<file path="src/rtl/simon_block_loader.sv">
// simon_block_loader: word-serial loader that packs a 2N-bit plaintext block
// and an M-word key, then starts the SIMON core with a one-cycle newData pulse.
// Ports: clk, nR (async low reset); in_word/in_valid/in_key/in_ready stream in;
//        plain, key, newData to core; done from core; key_loaded, busy, blk_count status.
module simon_block_loader #(
    parameter int N = 16,
    parameter int M = 4
) (
    input  logic                clk,
    input  logic                nR,
    input  logic [N-1:0]        in_word,
    input  logic                in_valid,
    input  logic                in_key,
    output logic                in_ready,
    output logic [2*N-1:0]      plain,
    output logic [M-1:0][N-1:0] key,
    output logic                newData,
    input  logic                done,
    output logic                key_loaded,
    output logic                busy,
    output logic [7:0]          blk_count
);

    localparam int KW = (M > 1) ? $clog2(M) : 1;

    localparam logic [1:0] S_LOAD      = 2'd0;
    localparam logic [1:0] S_ARM       = 2'd1;
    localparam logic [1:0] S_WAIT_CLR  = 2'd2;
    localparam logic [1:0] S_WAIT_DONE = 2'd3;

    logic [1:0]           r_state;
    logic                 r_pc;
    logic                 r_plain_full;
    logic [KW-1:0]        r_kc;
    logic [2*N-1:0]       r_plain;
    logic [M-1:0][N-1:0]  r_key;
    logic                 r_new;
    logic                 r_key_loaded;
    logic [7:0]           r_blk;

    logic                 w_accept;
    logic                 w_kc_last;

    // Plaintext stalls once the block is full; key words keep flowing in LOAD.
    assign in_ready  = (r_state == S_LOAD) && !(!in_key && r_plain_full);
    assign busy      = (r_state != S_LOAD);
    assign w_accept  = in_valid && in_ready;
    assign w_kc_last = (r_kc == KW'(M - 1));

    assign plain      = r_plain;
    assign key        = r_key;
    assign newData    = r_new;
    assign key_loaded = r_key_loaded;
    assign blk_count  = r_blk;

    always_ff @(posedge clk or negedge nR) begin
        if (!nR) begin
            r_state      <= S_LOAD;
            r_pc         <= 1'b0;
            r_plain_full <= 1'b0;
            r_kc         <= '0;
            r_plain      <= '0;
            r_key        <= '0;
            r_new        <= 1'b0;
            r_key_loaded <= 1'b0;
            r_blk        <= 8'd0;
        end else begin
            case (r_state)
                S_LOAD: begin
                    if (w_accept) begin
                        if (in_key) begin
                            r_key[r_kc] <= in_word;
                            if (w_kc_last) begin
                                r_kc         <= '0;
                                r_key_loaded <= 1'b1;
                            end else begin
                                r_kc <= r_kc + 1'b1;
                            end
                        end else if (!r_pc) begin
                            r_plain[2*N-1:N] <= in_word;
                            r_pc             <= 1'b1;
                        end else begin
                            r_plain[N-1:0] <= in_word;
                            r_plain_full   <= 1'b1;
                        end
                    end
                    // Issue only on registered state; kc != 0 means a key
                    // reload is half done, so hold off.
                    if (r_plain_full && r_key_loaded && r_kc == '0)
                        r_state <= S_ARM;
                end
                S_ARM: begin
                    if (done) begin
                        r_new   <= 1'b1;
                        r_state <= S_WAIT_CLR;
                    end
                end
                S_WAIT_CLR: begin
                    // done is still high from the previous run here.
                    r_new <= 1'b0;
                    if (!done)
                        r_state <= S_WAIT_DONE;
                end
                S_WAIT_DONE: begin
                    if (done) begin
                        r_plain_full <= 1'b0;
                        r_pc         <= 1'b0;
                        r_blk        <= r_blk + 8'd1;
                        r_state      <= S_LOAD;
                    end
                end
                default: r_state <= S_LOAD;
            endcase
        end
    end

endmodule

</file>
<file path="config.mk">
export PLATFORM = asap7
export DESIGN_NAME = simon_block_loader
export DESIGN_NICKNAME = d
export VERILOG_FILES = /design/src/rtl/simon_block_loader.sv
export SDC_FILE = /design/constraint.sdc
export NUM_CORES = 1
export LEC_CHECK = 0
export BUFFER_PORTS_ARGS = -buffer_cell BUFx2_ASAP7_75t_R
export CAP_MARGIN = 20
export CORE_ASPECT_RATIO = 2
export CORE_MARGIN = 1
export CORE_UTILIZATION = 54
export CORNER = WC
export DETAILED_ROUTE_END_ITERATION = 8
export PLACE_DENSITY = 0.9
export SLEW_MARGIN = 10
export SYNTH_ARGS = -nofsm -noshare
export SYNTH_HDL_FRONTEND = slang
export SYNTH_SLANG_ARGS = --single-unit
export TNS_END_PERCENT = 20
</file>
<file path="constraint.sdc">
# times in ps, capacitances in fF
create_clock -name clk -period 470 [get_ports clk]
set_clock_uncertainty 20 [all_clocks]
set_input_delay 0 -clock clk [delete_from_list [all_inputs] [get_ports clk]]
set_output_delay 0 -clock clk [all_outputs]
set_load 0.5 [all_outputs]
</file>
==> flow_summary.toml, run 1 <==
[run]
max_cap_violations = 0

[detailed_routing]
dr.pass1.iters = 4
wirelength_mm = 2.04
wire_per_inst_um = 2.17
wl_m3_mm = 1.14
viasPerCell = 6.75
final_antenna_net_count = 0
wl_m2_um = 515
drtIter0Drc = 155
vias = 6348
wl_m4_um = 251
drc = 0

[clocking]
cts_sinks = 112
clk_latency_ps = 99
cts_tree = "done"
h-tree-depth = 3
cts_inserted_buffers = 9
cts_root_buf = "BUFx4"
cts.clk_slew.worst_paths_ps = 49
clockBufferDepth = 2

[cells_and_area]
drive_gt1_share_pct = 33.7
mostFrequentLayoutCells = "BUFx2 (216), DFFASRHQNx1 (112), TIEHIx1 (112), INVx1 (111), AO21x1 (82)"
finalInstanceArea_um2 = 99.0
final_common_cell = "BUFx2"
seq_area_um2 = 42.5
area_growth_pct = 30.9
nNetsFinal = 834
multi_input_area_um2 = 24.8
fillers = 650
diodes = 0
fin_cells = 940

[global_route]
grt_first_pass_wirelength_mm = 3.11
grt_overflow = 0
grt_max_degree = 78
grt_pass1_vias = 5896
grtUsageTotal_pct = 12.7

[synthesis]
yosys_warnings = 1
synthTopCellsByArea = "DFFASRHQNx1 (56%), AO21x1 (9.5%), AND4x1 (6.9%)"
yosysTopAreaCell = "DFFASRHQNx1"
avgSynthCellArea_um2 = 0.149
ys_seq_area_share_pct = 56.1
syn_inst = 508
synth-simple-area-share_pct = 15.7
synth_xor_area_share_pct = 2.18
syn_area_um2 = 75.6
synthAdderAreaFrac_pct = 0
synthDistinctLibCells = 27
netlist.area_leader.share_pct = 56.1
ys_ff_latch = 112
synth_comb_area_leader = "simple AND/OR/NAND/NOR gates"
synth_compound_area_share_pct = 14.8

[die]
initial_utilization_pct = 55.2
fp.dieW_um = 10.4
rows = 61
fp.coreArea_um2 = 137
die_h_um = 18.7
fp.dieArea_um2 = 194
io_pins = 129

[power]
powerDensity_mw_per_mm2 = 10200
p_comb_share_pct = 46.8
pwr-share-seq_pct = 41.6
netSwitchingFraction_pct = 35.8
p_clk_share_pct = 11.7
switching_power_mw = 0.363
vdd_ir_drop_max_mv = 3.09
power_mw = 1.01
leakage_nw = 856
p_int_mw = 0.649

[timing]
worstMarginPinSlew_ps = 197
hold_viol = 0
drv_slew = 0
rsz0062_at_grt = "false"
timing.final.crit_share_pct = 96.2
min_period_ps = 452
fmaxAchievable_mhz = 2210
finalSetupTns_ps = 0
slew_headroom_pct = 38.3
setup_viol = 0

[run_status]
status = "finished clean"

[setup_path]
end_kind = "flip-flop"
cp.arrival_ps = 528
crit_required_ps = 546
path_max_fanout = 16
criticalPathCategory = "flip-flop to flip-flop"
crit_path_start_kind = "flip-flop"

[hold_path]
hold_class = "primary input to flip-flop"

[placement]
placed_cell_area_um2 = 91.5
dpl.hpwl_mm = 1.37
portBuffers = 128
placed_cells = 846
place_congestion = 0.563
repair_timing:
action,CTS,global route
hold buffers,78,0
hold endpoints to repair,184,0
setup buffers,0,0
path summary, 6_finish.rpt:
path	depth (start not counted)	slack [ps]	start	end
setup / recovery	5	18	r_state[0]$_DFFE_PN0P_	key[10]$_DFFE_PN0P_
hold / removal	6	9	in_valid	r_kc[1]$_DFFE_PN0P_
setup reg to reg	5	18	r_state[0]$_DFFE_PN0P_	key[10]$_DFFE_PN0P_
hold reg to reg	2	81	plain[28]$_DFFE_PN0P_	plain[28]$_DFFE_PN0P_
max in group asynchronous	6	325	nR	plain[25]$_DFFE_PN0P_
min in group asynchronous	6	16	nR	r_kc[1]$_DFFE_PN0P_
synth_stat cells:
library cell  count
AO32x1            1
BUFx4f            1
AO21x1           82
INVx2             2
AND3x1            3
NAND2x1           2
OR3x1             1
OR4x1             6
XNOR2x2           7
XNOR2x1           3
AOI21x1          17
AND5x1           16
AND4x1           51
OA211x2           1
OR5x1            20
OA21x2           18
NAND3x1           3
BUFx6f            2
BUFx2            24
INVx1           111
BUFx3            14
NOR2x1            2
AND3x2            1
OR2x2             4
DFFASRHQNx1     112
AND2x2            3
TIEHIx1           1
routing by layer:
metal  GRT usage [%]  part of all wire, %  vias to the layer above
M1                 -                    -                     2217
M2              23.9                   25                     3353
M3              29.7                   56                      651
M4              2.99                   12                      127
M5              5.30                  6.2                        0
M6                 0                    0                        0
M7                 0                    0                        -
layout make-up:
cell class	instances	area share [%]
clock buffers	10	1.13
clock inverters	6	0.633
inverters	113	5.02
multi-input cells	241	25.0
flip-flops and latches	112	42.9
well taps	122	3.59
tie cells	112	4.95
repair buffers	224	16.8
power by group through the flow:
stage	Sequential [mW]	Clock (mW)	Combinational (mW)
after floorplan	0.417	0	0.292
after global placement	0.424	0	0.433
after detailed placement	0.427	0	0.441
after CTS	0.420	0.117	0.470
after global routing	0.426	0.123	0.496
final	0.421	0.118	0.474
critical path: stages, from the launching register on:
cell and delay (ps):
DFFASRHQNx1 123, AND4x1 93, BUFx2 103, AOI21x1 38, AO21x1 39, BUFx2 29
stage by stage:
step	hold slack (ps)	setup WS (ps)	utilization [%]
4_1_cts	5.00	23.1	72.3
3_3_place_gp	22.0	53.7	66.8
2_1_floorplan	-48.2	95.5	-
3_5_place_dp	22.6	46.3	66.8
6_report	8.86	17.9	72.3
5_1_grt	5.79	8.55	72.3
cells by family (layout without fill, tap and decap cells):
| family | after synthesis | count (layout) |
|---|---|---|
| AO/OA/AOI/OAI | 119 | 119 |
| other | 1 | 112 |
| flip-flops | 112 | 112 |
| AND/OR/NAND/NOR | 112 | 112 |
| buffers and inverters | 154 | 353 |
| XOR/XNOR | 10 | 10 |
registers in the layout, indices dropped and copies added, names as in the netlist:
name          flops
r_state           2
plain            32
key_loaded        1
blk_count         8
key              64
newData           1
r_pc              1
r_plain_full      1
r_kc              2
Note: power is estimated with default switching activity, not from simulation.
==> run 2, diff against run 1 <==
--- a/config.mk
+++ b/config.mk
@@ -5,6 +5,7 @@
 export SDC_FILE = /design/constraint.sdc
 export NUM_CORES = 1
 export LEC_CHECK = 0
+export ABC_CLOCK_PERIOD_IN_PS = 470
 export BUFFER_PORTS_ARGS = -buffer_cell BUFx2_ASAP7_75t_R
 export CAP_MARGIN = 20
 export CORE_ASPECT_RATIO = 2
@@ -12,6 +13,7 @@
 export CORE_UTILIZATION = 54
 export CORNER = WC
 export DETAILED_ROUTE_END_ITERATION = 8
+export MAX_ROUTING_LAYER = M5
 export PLACE_DENSITY = 0.9
 export SLEW_MARGIN = 10
 export SYNTH_ARGS = -nofsm -noshare
==> run 2 against run 1 <==
Effect of this change: register-to-register slack better by 3 ps; via count down 0.20%; global-route usage up 3.7 points; flip-flop and latch count unchanged; final cell count up 0.11%; die area unchanged; fmax up 0.59%.
==> flow_summary.toml, run 2 (synthesis gave the netlist of run 1 again) <==
[timing]
drv_slew = 0
slew_headroom_pct = 39.5
timing.final.crit_share_pct = 95.6
fmaxAchievable_mhz = 2220
rsz0062_at_grt = "false"
min_period_ps = 449
hold_viol = 0
finalSetupTns_ps = 0
setup_viol = 0
worstMarginPinSlew_ps = 194

[clocking]
clk_latency_ps = 99
clockBufferDepth = 2
cts.clk_slew.worst_paths_ps = 48
cts_inserted_buffers = 9
cts_setup_buffers = 0
cts_sinks = 112
cts_tree = "done"
cts_root_buf = "BUFx4"
h-tree-depth = 3

[power]
power_mw = 1.01
powerDensity_mw_per_mm2 = 10100
leakage_nw = 854
vdd_ir_drop_max_mv = 3.12

[global_route]
grt_first_pass_wirelength_mm = 3.07
grtUsageTotal_pct = 16.5
grt_max_degree = 78
grt_overflow = 0
grt_pass1_vias = 5764

[setup_path]
crit_path_start_kind = "flip-flop"
r2r_slack_ps = 21
setup.worst_path.end = "key[10]$_DFFE_PN0P_"
r2r_cells = 5
path_max_fanout = 16
r2r_end = "key[10]$_DFFE_PN0P_"
end_kind = "flip-flop"
criticalPathCategory = "flip-flop to flip-flop"
crit_required_ps = 547
cp.arrival_ps = 526
timing.rr.start = "r_state[0]$_DFFE_PN0P_"
crit_start = "r_state[0]$_DFFE_PN0P_"

[detailed_routing]
drtIter0Drc = 177
wl_m2_um = 527
viasPerCell = 6.73
final_antenna_net_count = 0
drc = 0
vias = 6335
wire_per_inst_um = 2.14
dr.pass1.iters = 4
wirelength_mm = 2.01
wl_m3_mm = 1.13
wl_m4_um = 239

[die]
rows = 61
die_h_um = 18.7
fp.dieW_um = 10.4
initial_utilization_pct = 55.2
fp.coreArea_um2 = 137
io_pins = 129
fp.dieArea_um2 = 194

[cells_and_area]
nNetsFinal = 835
drive_gt1_share_pct = 33.8
largest_reg_flops = 64
diodes = 0
area_growth_pct = 31.1
fin_cells = 941
final_common_cell = "BUFx2"
mostFrequentLayoutCells = "BUFx2 (217), DFFASRHQNx1 (112), TIEHIx1 (112), INVx1 (111), AO21x1 (82)"
fillers = 638

[hold_path]
min_path_cells = 6
hold_class = "primary input to flip-flop"
worstHoldStart = "in_valid"

[placement]
placed_cells = 846
dpl.hpwl_mm = 1.38
place_congestion = 0.628
portBuffers = 128

[run]
max_cap_violations = 0

[run_status]
status = "finished clean"
run 2: cell count changes in the layout (fill, tap and decap cells not counted):
cell | before | now
INVx3 | 0 | 2
INVx6 | 2 | 0
BUFx10 | 1 | 0
BUFx2 | 216 | 217
CKINVDCx5p33 | 0 | 1
INVx4 | 1 | 0
INVx5 | 3 | 4
run 2: cell type report:
type	instances	area [µm²]	area share, %
clock inverter	7	0.875	0.882
multi-input combinational	241	24.8	25.0
inverter	113	4.97	5.01
timing repair buffer	225	16.7	16.8
tap	122	3.56	3.59
tie	112	4.90	4.94
clock buffer	9	0.919	0.926
sequential	112	42.5	42.8
run 2: power by group:
group / internal, mW / switching, mW / total, mW
Clock: 0.0348 / 0.0769 / 0.112
Combinational: 0.237 / 0.237 / 0.474
Sequential: 0.371 / 0.0491 / 0.420
Total: 0.643 / 0.363 / 1.01
run 2: worst min path at each step:
| stage | endpoint | slack, ps |
|---|---|---|
| after floorplan | blk_count[0]$_DFFE_PN0P_ | -48 |
| after global placement | r_state[0]$_DFFE_PN0P_ | 22 |
| after detailed placement | r_state[0]$_DFFE_PN0P_ | 23 |
| after CTS | r_kc[1]$_DFFE_PN0P_ | 7 |
| after global routing | key[55]$_DFFE_PN0P_ | 5 |
| final | r_kc[1]$_DFFE_PN0P_ | 10 |
run 2: worst max-delay path: stages, from the launching register on:
cell and delay, ps:
DFFASRHQNx1 123, AND4x1 93, BUFx2 103, AOI21x1 37
AO21x1 39, BUFx2 29
run 2: timing repair:
item,in CTS,in global routing
setup endpoints to repair,0,0
hold buffers,79,0
hold endpoints to repair,183,0
run 2: metrics by stage:
stage	hold slack (ps)	utilization [%]	area, µm²	setup slack (ps)
after CTS	6.69	72.4	99.2	25.1
after global routing	4.67	72.4	99.2	8.69
final	10.2	72.4	99.2	20.5
after floorplan	-48.2	-	80.5	95.5
after global placement	22.0	66.8	91.5	53.7
after detailed placement	22.7	66.8	91.5	47.3
run 2: per-layer routing:
layer,vias to the layer above,global-route usage (%),part of all wire [%]
M2,3336,24.9,26
M7,-,-,0
M3,673,29.2,56
M4,108,2.35,12
M6,0,-,0
M5,0,4.71,5.9
M1,2218,-,-
